### config.mk
export PLATFORM = asap7
export DESIGN_NAME = mpf_vtp_translate_ooo_chan
export DESIGN_NICKNAME = d
export VERILOG_FILES = /design/src/rtl/mpf_vtp_ooo_pkg.sv /design/src/rtl/ofs_plat_prim_burstcount_sop_tracker.sv /design/src/rtl/mpf_vtp_translate_ooo_chan.sv
export SDC_FILE = /design/constraint.sdc
export NUM_CORES = 2
export LEC_CHECK = 0
export CAP_MARGIN = 20
export CORE_AREA = 2.5 2.5 48.5 48.7
export CORNER = TC
export CTS_CLUSTER_DIAMETER = 40
export DETAILED_ROUTE_END_ITERATION = 8
export DIE_AREA = 0 0 51 51.2
export DONT_BUFFER_PORTS = 1
export HOLD_SLACK_MARGIN = 8.0
export PLACE_DENSITY_LB_ADDON = 0.05
export SLEW_MARGIN = 20
export SYNTH_ARGS = -nofsm -noshare
export SYNTH_HDL_FRONTEND = slang
export SYNTH_HIERARCHICAL = 1
export SYNTH_MINIMUM_KEEP_SIZE = 0
export SYNTH_SLANG_ARGS = --single-unit
### constraint.sdc
# times in ps, capacitances in fF
create_clock -name clk -period 461 [get_ports clk]
set_input_delay 23.05 -clock clk [delete_from_list [all_inputs] [get_ports clk]]
set_output_delay 23.05 -clock clk [all_outputs]
set_load 1 [all_outputs]
### src/rtl/mpf_vtp_ooo_pkg.sv
`default_nettype none
// ============================================================================
// Module : mpf_vtp_ooo_pkg
// Brief  : Shared types and helpers for the out-of-order VTP translation channel.
// Rev    : 1.0 - initial release
// ============================================================================
package mpf_vtp_ooo_pkg;

    // Per-entry status bits. Payload fields are held in separate arrays so
    // that their widths can follow the module parameters.
    typedef struct packed {
        logic is_sop;
        logic needs_xlate;
        logic issued;
        logic done;
        logic error;
    } t_ooo_entry;

    // Wide enough for any supported ring depth; modules narrow it locally.
    typedef logic [7:0] t_ooo_idx;

    function automatic int ooo_clog2(input int n);
        int r;
        r = 0;
        for (int i = 0; i < 31; i++) begin
            if ((1 << i) < n) r = i + 1;
        end
        return r;
    endfunction

endpackage
`default_nettype wire

### src/rtl/ofs_plat_prim_burstcount_sop_tracker.sv
`default_nettype none
// ============================================================================
// Module : ofs_plat_prim_burstcount_sop_tracker
// Brief  : Flags start-of-packet flits from the burstcount of accepted flits.
// Rev    : 1.0 - initial release
// ============================================================================
module ofs_plat_prim_burstcount_sop_tracker #(
    parameter int BURST_CNT_WIDTH = 7
) (
    input  logic                       clk,
    input  logic                       reset,
    input  logic                       flit_valid,
    input  logic [BURST_CNT_WIDTH-1:0] burstcount,
    output logic                       sop
);

    logic [BURST_CNT_WIDTH-1:0] r_remain;

    assign sop = (r_remain == '0);

    // A zero burstcount is treated as a single-flit burst.
    always_ff @(posedge clk or posedge reset) begin
        if (reset) begin
            r_remain <= '0;
        end else if (flit_valid) begin
            if (sop) begin
                r_remain <= (burstcount > BURST_CNT_WIDTH'(1)) ?
                            burstcount - BURST_CNT_WIDTH'(1) : '0;
            end else begin
                r_remain <= r_remain - BURST_CNT_WIDTH'(1);
            end
        end
    end

endmodule
`default_nettype wire

### src/rtl/mpf_vtp_translate_ooo_chan.sv
`default_nettype none
// ============================================================================
// Module : mpf_vtp_translate_ooo_chan
// Brief  : Ring-buffered VA->PA translation with out-of-order lookups and
//          in-order release of Avalon-style request flits.
// Rev    : 1.0 - initial release
// ============================================================================
module mpf_vtp_translate_ooo_chan
    import mpf_vtp_ooo_pkg::*;
#(
    parameter int ADDR_WIDTH      = 42,
    parameter int BURST_CNT_WIDTH = 7,
    parameter int N_OPAQUE_BITS   = 16,
    parameter int DEPTH           = 16,
    parameter int FAIL_ON_ERROR   = 1,
    parameter int ERR_CNT_WIDTH   = 16,
    localparam int IDX_W          = ooo_clog2(DEPTH)
) (
    input  logic                       clk,
    input  logic                       reset,
    input  logic                       req_valid,
    output logic                       req_waitrequest,
    input  logic [ADDR_WIDTH-1:0]      req_addr,
    input  logic                       req_is_virtual,
    input  logic [BURST_CNT_WIDTH-1:0] req_burstcount,
    input  logic [N_OPAQUE_BITS-1:0]   req_opaque,
    output logic                       vtp_req_valid,
    input  logic                       vtp_req_ready,
    output logic [ADDR_WIDTH-1:0]      vtp_req_addr,
    output logic [IDX_W-1:0]           vtp_req_tag,
    output logic                       vtp_req_speculative,
    input  logic                       vtp_rsp_valid,
    input  logic [IDX_W-1:0]           vtp_rsp_tag,
    input  logic [ADDR_WIDTH-1:0]      vtp_rsp_addr,
    input  logic                       vtp_rsp_error,
    output logic                       out_valid,
    input  logic                       out_waitrequest,
    output logic [ADDR_WIDTH-1:0]      out_addr,
    output logic [BURST_CNT_WIDTH-1:0] out_burstcount,
    output logic [N_OPAQUE_BITS-1:0]   out_opaque,
    output logic                       error_pulse,
    output logic                       error_stuck,
    output logic [ERR_CNT_WIDTH-1:0]   error_count,
    output logic [IDX_W:0]             in_flight
);

    t_ooo_entry                 r_flags [DEPTH];
    logic [ADDR_WIDTH-1:0]      r_addr  [DEPTH];
    logic [BURST_CNT_WIDTH-1:0] r_bcnt  [DEPTH];
    logic [N_OPAQUE_BITS-1:0]   r_opq   [DEPTH];

    logic [IDX_W-1:0]           r_alloc, r_issue, r_head;
    logic [IDX_W:0]             r_in_flight, r_unissued;
    logic [ADDR_WIDTH-1:0]      r_lat_addr;
    logic                       r_lat_err;
    logic                       r_stuck, r_err_pulse;
    logic [ERR_CNT_WIDTH-1:0]   r_err_cnt;

    logic                       w_sop, w_enq, w_enq_xlate;
    logic                       w_issue_pend, w_issue_adv, w_rsp_hit;
    logic                       w_head_valid, w_head_sop, w_cur_err, w_deq, w_err_evt;
    logic [ADDR_WIDTH-1:0]      w_cur_addr;

    ofs_plat_prim_burstcount_sop_tracker #(
        .BURST_CNT_WIDTH (BURST_CNT_WIDTH)
    ) u_sop (
        .clk        (clk),
        .reset      (reset),
        .flit_valid (w_enq),
        .burstcount (req_burstcount),
        .sop        (w_sop)
    );

    assign req_waitrequest = (r_in_flight == (IDX_W+1)'(DEPTH));
    assign w_enq           = req_valid && !req_waitrequest;
    assign w_enq_xlate     = w_sop && req_is_virtual;

    // Only issued-but-incomplete entries accept a response; stale tags fall through.
    assign w_issue_pend = (r_unissued != '0);
    assign w_issue_adv  = w_issue_pend && (!r_flags[r_issue].needs_xlate || vtp_req_ready);
    assign w_rsp_hit    = vtp_rsp_valid && r_flags[vtp_rsp_tag].issued && !r_flags[vtp_rsp_tag].done;

    assign w_head_valid = (r_in_flight != '0) && r_flags[r_head].done;
    assign w_head_sop   = r_flags[r_head].is_sop;
    assign w_cur_addr   = w_head_sop ? r_addr[r_head] : r_lat_addr;
    assign w_cur_err    = w_head_sop ? r_flags[r_head].error : r_lat_err;
    assign w_deq        = w_head_valid && (w_cur_err ? (FAIL_ON_ERROR == 0) : !out_waitrequest);
    assign w_err_evt    = w_head_valid && w_cur_err && w_head_sop && !r_stuck;

    assign vtp_req_valid       = w_issue_pend && r_flags[r_issue].needs_xlate;
    assign vtp_req_addr        = vtp_req_valid ? r_addr[r_issue] : '0;
    assign vtp_req_tag         = r_issue;
    assign vtp_req_speculative = (FAIL_ON_ERROR == 0);

    assign out_valid      = w_head_valid && !w_cur_err;
    assign out_addr       = w_head_valid ? w_cur_addr : '0;
    assign out_burstcount = w_head_valid ? r_bcnt[r_head] : '0;
    assign out_opaque     = w_head_valid ? r_opq[r_head] : '0;
    assign error_pulse    = r_err_pulse;
    assign error_stuck    = r_stuck;
    assign error_count    = r_err_cnt;
    assign in_flight      = r_in_flight;

    always_ff @(posedge clk or posedge reset) begin
        if (reset) begin
            for (int i = 0; i < DEPTH; i++) r_flags[i] <= '0;
            r_alloc     <= '0;
            r_issue     <= '0;
            r_head      <= '0;
            r_in_flight <= '0;
            r_unissued  <= '0;
            r_lat_addr  <= '0;
            r_lat_err   <= 1'b0;
            r_stuck     <= 1'b0;
            r_err_pulse <= 1'b0;
            r_err_cnt   <= '0;
        end else begin
            if (w_enq) begin
                r_flags[r_alloc] <= '{is_sop: w_sop, needs_xlate: w_enq_xlate,
                                      issued: 1'b0, done: !w_enq_xlate, error: 1'b0};
                r_alloc <= r_alloc + IDX_W'(1);
            end
            if (w_issue_adv) begin
                if (r_flags[r_issue].needs_xlate) r_flags[r_issue].issued <= 1'b1;
                r_issue <= r_issue + IDX_W'(1);
            end
            if (w_rsp_hit) begin
                r_flags[vtp_rsp_tag].done  <= 1'b1;
                r_flags[vtp_rsp_tag].error <= vtp_rsp_error;
            end
            if (w_head_valid && w_head_sop) begin
                r_lat_addr <= r_addr[r_head];
                r_lat_err  <= r_flags[r_head].error;
            end
            if (w_deq) r_head <= r_head + IDX_W'(1);

            r_in_flight <= r_in_flight + (IDX_W+1)'(w_enq) - (IDX_W+1)'(w_deq);
            r_unissued  <= r_unissued + (IDX_W+1)'(w_enq) - (IDX_W+1)'(w_issue_adv);

            r_err_pulse <= w_err_evt;
            if (w_err_evt && (FAIL_ON_ERROR != 0)) r_stuck <= 1'b1;
            if (w_err_evt && (r_err_cnt != '1)) r_err_cnt <= r_err_cnt + ERR_CNT_WIDTH'(1);
        end
    end

    // Payload storage carries no reset; validity is governed by the flags.
    always_ff @(posedge clk) begin
        if (w_enq) begin
            r_addr[r_alloc] <= req_addr;
            r_bcnt[r_alloc] <= req_burstcount;
            r_opq[r_alloc]  <= req_opaque;
        end
        if (w_rsp_hit) r_addr[vtp_rsp_tag] <= vtp_rsp_addr;
    end

endmodule
`default_nettype wire

# [Word level (Yosys, flattened, before mapping)]
# Memories as Yosys holds them, arrays and structs flattened.
# Cells that the tools add are included.
# W data, S select, Z words.
[word_totals] regBits=170 elab_cells=184 out_inout_bits=138 ramBits=1040 memories=3 input_bits=119
[op_classes] bitwise_logic=4 reduce_logical=28 n_mux=38 n_addsub=10 n_lt_le_gt_ge=8 n_eq_ne=2
[mem_list] name="r_addr" words=16 width=42 rd=2 rd_ports_with_merged_regs=0 write_ports=2 line_no="mpf_vtp_translate_ooo_chan.sv:48" text="logic [ADDR_WIDTH-1:0] r_addr [DEPTH];"
[mem_list] name="r_opq" words=16 width=16 rd=1 rd_ports_with_merged_regs=0 write_ports=1 line_no="mpf_vtp_translate_ooo_chan.sv:50" text="logic [N_OPAQUE_BITS-1:0] r_opq [DEPTH];"
[mem_list] name="r_bcnt" words=16 width=7 rd=1 rd_ports_with_merged_regs=0 write_ports=1 line_no="mpf_vtp_translate_ooo_chan.sv:49" text="logic [BURST_CNT_WIDTH-1:0] r_bcnt [DEPTH];"
[op_table] cell="$bwmux W80" n=4
[op_table] cell="$mux W80" n=4
[op_table] cell="$mux W42" n=3
[op_table] cell="$demux W5 S4" n=4
[op_table] cell="$bmux W5 S4" n=3
[op_table] cell="$mux W7" n=3
[op_table] cell="$ge A5 B5 Y1 const B" n=4
[op_table] cell="$not A4 Y5" n=4
[op_table] cell="$logic_and A1 B1 Y1" n=17
[op_table] cell="$add A16 B1 Y16 const B" n=1
[op_table] cell="$mux W16" n=1
[op_table] cell="$ne A16 B16 Y1 const B" n=1
[op_table] cell="$lt A5 B1 Y1 const B" n=3
[op_table] cell="$mux W5" n=3
[op_table] cell="$sub A7 B1 Y7 const B" n=2
[op_table] cell="$add A4 B1 Y4 const B" n=3
[op_table] cell="$add A5 B1 Y5" n=2
[op_table] cell="$reduce_bool A5 Y1" n=2
[op_table] cell="$sub A5 B1 Y5" n=2
[op_table] cell="$mux W3" n=3
[op_table] cell="$mux W4" n=2
[op_table] cell="$gt A7 B1 Y1 const B" n=1
[op_table] cell="$logic_not A1 Y1" n=7
[op_table] cell="$logic_not A7 Y1" n=1
[op_table] cell="other kinds (4)" n=10

# [Logic depth before layout (Yosys ltp)]
[logic_depth] depth_word=13 ltp_mapped=15 mapped_depth_nobuf=12

# [Cells and area by module]
# The synthesis kept the hierarchy.
[modules_own_cells] mod="mpf_vtp_translate_ooo_chan" cells_per_inst=9090 area_per_inst_um2=1083.804 seq_area_each_um2=365.054 instances=1
[modules_own_cells] mod="ofs_plat_prim_burstcount_sop_tracker" cells_per_inst=57 area_per_inst_um2=7.290 seq_area_each_um2=2.654 instances=1

# [Worst setup path before layout]
# No wires, ideal clock.
[synth_path] path_kind="reg-to-reg" startpoint="reg r_head[0]" endpoint="reg r_in_flight[4] (netlist: in_flight[4])" arrival_time_ps=444.4 t_required_ps=442.0 path_stages_with_launch=15 setup_time_ps=19.0 slack_ps=-2.3 period_less_slack_ps=463.3 n_path_buf=3 path_cell_list="DFFASRHQNx1 -> BUFx4f -> BUFx6f -> NAND2x1 -> OA211x2 -> OA33x2 -> AO21x1 -> OA31x2 -> BUFx3 -> AND3x1 -> OA21x2 -> FAx1 -> NOR2x1 -> AO32x1 -> XNOR2x2"
[synth_via] elab_chain_cells=8 elab_cells_between_ends=9 classes_between="add/sub (1); mux (5); bitwise (1); reduce/logical (2)"
[synth_lines] element="from (decl)" line_no="mpf_vtp_translate_ooo_chan.sv:52" text="logic [IDX_W-1:0] r_alloc, r_issue, r_head;"
[synth_lines] element="from (signal assigned)" line_no="mpf_vtp_translate_ooo_chan.sv:135" text="if (w_deq) r_head <= r_head + IDX_W'(1);"
[synth_lines] element="$not A4 Y5 (implied by the code) (*)" line_no="mpf_vtp_translate_ooo_chan.sv:83, mpf_vtp_translate_ooo_chan.sv:84, mpf_vtp_translate_ooo_chan.sv:86"
[synth_lines] element="$bmux W5 S4 (*)" line_no="mpf_vtp_translate_ooo_chan.sv:83, mpf_vtp_translate_ooo_chan.sv:84, mpf_vtp_translate_ooo_chan.sv:86"
[synth_lines] element="$mux W5 (implied by the code) (*) (2 in a row)" line_no="mpf_vtp_translate_ooo_chan.sv:86" text="assign w_cur_err = w_head_sop ? r_flags[r_head].error : r_lat_err;"
[synth_lines] element="$mux W1" line_no="mpf_vtp_translate_ooo_chan.sv:86"
[synth_lines] element="$mux W1" line_no="mpf_vtp_translate_ooo_chan.sv:87" text="assign w_deq = w_head_valid && (w_cur_err ? (FAIL_ON_ERROR == 0) : !out_waitrequest);"
[synth_lines] element="$logic_and A1 B1 Y1 (*)" line_no="mpf_vtp_translate_ooo_chan.sv:87"
[synth_lines] element="$sub A5 B1 Y5 (*)" line_no="mpf_vtp_translate_ooo_chan.sv:137" text="r_in_flight <= r_in_flight + (IDX_W+1)'(w_enq) - (IDX_W+1)'(w_deq);"
[synth_lines] element="to (signal assigned)" line_no="mpf_vtp_translate_ooo_chan.sv:137"
[synth_lines] element="to (decl)" line_no="mpf_vtp_translate_ooo_chan.sv:53" text="logic [IDX_W:0] r_in_flight, r_unissued;"
# Mark *: on every way between the ends. The rest lies on a longest branch, timed or not. The select of a mux whose other input is x is not followed.
# A chain may end at the register's enable or synchronous reset.

# [Worst setup path after layout]
[layout_path] startpoint="reg r_head[2]" endpoint="out out_addr[12]"
[layout_via] elab_chain_cells=6 elab_cells_between_ends=8 classes_between="mux (5); bitwise (1); reduce/logical (1); memory (1)"
[layout_lines] element="$not A4 Y5 (implied by the code)" line_no="mpf_vtp_translate_ooo_chan.sv:83, mpf_vtp_translate_ooo_chan.sv:84"
[layout_lines] element="$bmux W5 S4" line_no="mpf_vtp_translate_ooo_chan.sv:83, mpf_vtp_translate_ooo_chan.sv:84"
[layout_lines] element="$mux W5 (2 in a row)"
[layout_lines] element="$mux W42 or $logic_and A1 B1 Y1 (tied branches)" line_no="mpf_vtp_translate_ooo_chan.sv:85, mpf_vtp_translate_ooo_chan.sv:83"
[layout_lines] element="$mux W42 (*)" line_no="mpf_vtp_translate_ooo_chan.sv:96" text="assign out_addr = w_head_valid ? w_cur_addr : '0;"
[layout_lines] element="to (decl)" line_no="mpf_vtp_translate_ooo_chan.sv:38" text="output logic [ADDR_WIDTH-1:0] out_addr,"
# Marks and branches as above.

==> flow_summary_export.csv <==
group,metric,value,unit
cells_and_area,layout_commonest_cell,"OA211x2",
global_routing,grt_pass1_wl,56.9,mm
floorplanning,die_h,51.2,um
timing,min_period,524,ps
critical_path,rr_startpoint,"r_head[0]$_DFFE_PP0P_",
cells_and_area,final_layout_size_suffix_gt1_share,37.8,%
critical_path,cp_slowest_stage_delay,79,ps
cells_and_area,diodes,0,
yosys,ys_warn_count,33,
timing,hold_viol,0,
outcome,run_status,"complete, but fails checks",
timing,tns,-4845,ps
clock_tree,clk_latency,107,ps
power_and_ir_drop,leakagePower,1040,nW
yosys,synthCells,9147,
critical_path,path_cells,"BUFx6f > BUFx12f > BUFx16f > OA211x2 > OR3x1 > AND3x1 > OR3x1 > OA211x2",
critical_path,required,438,ps
clock_tree,htreeDepth,3,
cells_and_area,fillers,11316,
cells_and_area,final_cell_count_no_fill,10115,
min_path,whs_endpoint,"r_addr[14][25]$_DFFE_PP_",
timing,min_period_over_period,114,%
yosys,postSynthAreaPerCell,0.119,um^2
place,post-dp-hpwl,24.0,mm
clock_tree,cts_buffer_depth,3,
detailed_routing,routedWlPerCell,4.23,um
cells_and_area,syn_to_final_growth,10.8,%
floorplanning,core-area,2110,um^2
cells_and_area,postLayoutCoreUtil,57.3,%
detailed_routing,drc_errors,0,
floorplanning,initial_core_util,51.7,%
run,drv_cap,0,
power_and_ir_drop,ir_drop,7.57,mV
min_path,min_path_type,"in2reg",
place,dpl_cell_area,1080,um^2
critical_path,crit_path_end_kind,"primary output",
global_routing,grt_max_degree,97,
min_path,min_from,"vtp_rsp_addr[25]",
place,place_congestion,0.595,
clock_tree,root_buffer,"BUFx16f",
detailed_routing,vias_per_cell,9.72,
timing,fin_ws,-63.3,ps
critical_path,cpMaxStageDelayCell,"OA211x2",
detailed_routing,drt-initial-drc-count,3238,
detailed_routing,route.vias.total,98335,
place,post-place-cells,9131,
yosys,yosysSeqAreaShare,33.7,%
global_routing,grt_pass1_vias,80658,
floorplanning,ios,257,
timing,relSlewSlack,16.2,%
detailed_routing,ant_nets,0,
timing,skew,15.7,ps
timing,hold_ws,22.7,ps
place,numPortBuffers,0,
clock_tree,tritoncts,"done",
power_and_ir_drop,pwr_density_cell,20800,nW/um^2
detailed_routing,wl,42.8,mm
timing,fmax,1910,MHz
critical_path,critPathLaunchType,"flip-flop",
critical_path,cp_max_fo,53,
clock_tree,cts_buffers,72,
detailed_routing,firstDrtPassIters,6,
cells_and_area,final_cell_mix,"OA211x2 (1074), DFFHQNx1 (1040), NAND2x1 (1012), INVx1 (859), BUFx2 (691)",
yosys,synth-main-ff-cell,"DFFHQNx1",
critical_path,crit_arrival,501,ps
timing,setup_viol,124,
timing,drv_slew,0,
critical_path,regToRegSetupSlack,-34,ps
critical_path,r2r_end,"in_flight[4]$_DFF_PP0_",
floorplanning,fp.dieArea,2610,um^2
timing,worst_slew_pin_slew,268,ps
outcome,violations,"setup timing",
yosys,synth.distinct_cells,49,
clock_tree,clock_sinks,1210,
min_path,whs_path_depth,5,
global_routing,grt_use_total,18.4,%
floorplanning,dieWidth,51,um
cells_and_area,final_area,1210,um^2
cells_and_area,multi_input_area,611,um^2
timing,rsz0062_at_grt,"true",
yosys,ys_async_sr_fraction,14.0,%
cells_and_area,register_area,368,um^2
cells_and_area,final_nets,9751,
yosys,synth-seq-cells,1210,
power_and_ir_drop,report.power.total,25.2,mW
place,pre_cts_slack,-19.9,ps
clock_tree,clkTransAtPathRegs,20,ps
critical_path,crit_type,"reg2out",
floorplanning,row_count,170,
critical_path,reg2regPathDepth,14,
yosys,synth_area,1090,um^2
global_routing,gr-total-overflow,0,
-- cells in the mapped netlist (2+ instances only) --
| library cell | count | share of area [%] |
|---|---|---|
| OA211x2 | 1074 | 11 |
| DFFHQNx1 | 1040 | 28 |
| NAND2x1 | 1032 | 8.3 |
| INVx1 | 866 | 3.5 |
| BUFx2 | 788 | 5.3 |
| OR3x1 | 648 | 5.2 |
| OA21x2 | 638 | 6.0 |
| AND3x1 | 615 | 4.9 |
| AO21x1 | 530 | 4.2 |
| AND2x2 | 459 | 3.7 |
| NOR2x1 | 388 | 3.1 |
| AO221x1 | 338 | 4.5 |
| AOI21x1 | 175 | 1.9 |
| DFFASRHQNx1 | 170 | 5.9 |
| BUFx3 | 146 | 1.2 |
| NOR3x1 | 42 | 0.62 |
| XNOR2x2 | 36 | 0.53 |
| BUFx6f | 34 | 0.45 |
| AND4x1 | 15 | 0.14 |
| AO32x1 | 15 | 0.16 |
| NAND2x2 | 11 | 0.15 |
| OAI21x1 | 11 | 0.12 |
| OR4x1 | 11 | 0.10 |
| BUFx4f | 7 | 0.075 |
| OR2x2 | 6 | 0.048 |
| AO21x2 | 5 | 0.047 |
| NAND3x1 | 5 | 0.073 |
| AND2x4 | 4 | 0.053 |
| OA31x2 | 4 | 0.080 |
| AND5x1 | 3 | 0.032 |
| AND5x2 | 3 | 0.080 |
| OR4x2 | 3 | 0.032 |
| AND4x2 | 2 | 0.021 |
| AO22x1 | 2 | 0.024 |
| AOI22x1 | 2 | 0.027 |
| BUFx12f | 2 | 0.048 |
| FAx1 | 2 | 0.037 |
| OA33x2 | 2 | 0.027 |
| OAI22x1 | 2 | 0.027 |
| TIEHIx1 | 2 | 0.0080 |
-- power breakdown --
part / switching [mW] / internal, mW
logic: 7.32 / 7.95
registers: 1.08 / 5.79
clock network: 1.27 / 1.78
-- final cells by class --
type	count	area share, %
multi-input cells	6088	50.5
repair inverters	1	0.00723
repair buffers	1217	10.9
inverters	869	3.20
clock buffers	112	3.01
well taps	426	1.03
flip-flops and latches	1210	30.4
tie cells	171	0.619
clock inverters	21	0.318
-- sequential cells by signal, summed over array words and instances (netlist names), 4 cells and up --
| name | flops |
|---|---|
| vtp_req_tag | 4 |
| r_flags | 80 |
| error_count | 16 |
| r_lat_addr | 42 |
| r_unissued | 5 |
| u_sop/r_remain | 7 |
| r_opq | 256 |
| in_flight | 5 |
| r_alloc | 4 |
| r_addr | 672 |
| r_bcnt | 112 |
| r_head | 4 |
-- timing repair --
| item | CTS | global route |
|---|---|---|
| cloned | 70 | 19 |
| setup endpoints to repair | 119 | 177 |
| setup buffers | 54 | 30 |
| hold endpoints to repair | 1297 | 0 |
| pin swaps | 83 | 60 |
| hold buffers | 678 | 0 |
-- kinds of logic after synthesis --
| family | count (synthesis) | share of synthesized area, % |
|---|---|---|
| AOI/OAI and AO/OA | 2800 | 28.6 |
| buffers and inverters | 1846 | 10.5 |
| other | 3 | 0.0120 |
| and+or+nand+nor | 3249 | 26.6 |
| adders and majority gates | 2 | 0.0374 |
| xor gates and xnor gates | 37 | 0.544 |
| DFF | 1210 | 33.7 |
-- routing by layer --
layer	track usage, %	wire, um	share of wire (%)
M2	39.7	12800	30
M6	0.0632	61	0.14
M7	0.0719	16	0.037
M3	37.6	20200	47
M4	7.76	7950	19
M5	4.38	1690	3.9
-- worst max-delay path: cells and delay by family, from the launching register on --
family	cells	cell delay, ps
AOI/OAI and AO/OA	2	122
buffers and inverters	3	74
DFF	1	61
and+or+nand+nor	3	90
-- worst max-delay path by stage --
stage	slack (ps)	from	endpoint
finish	-63	r_head[2]$_DFFE_PP0P_	out_addr[12]
global route	-64	vtp_req_tag[1]$_DFFE_PP0P_	vtp_req_addr[30]
CTS	-59	r_head[0]$_DFFE_PP0P_	out_addr[23]
detailed placement	-20	r_head[2]$_DFFE_PP0P_	in_flight[4]$_DFF_PP0_
global placement	-24	r_head[2]$_DFFE_PP0P_	in_flight[4]$_DFF_PP0_
floorplan	0.6	r_head[0]$_DFFE_PP0P_	in_flight[4]$_DFF_PP0_
Note: power is estimated with default switching activity, not from simulation.
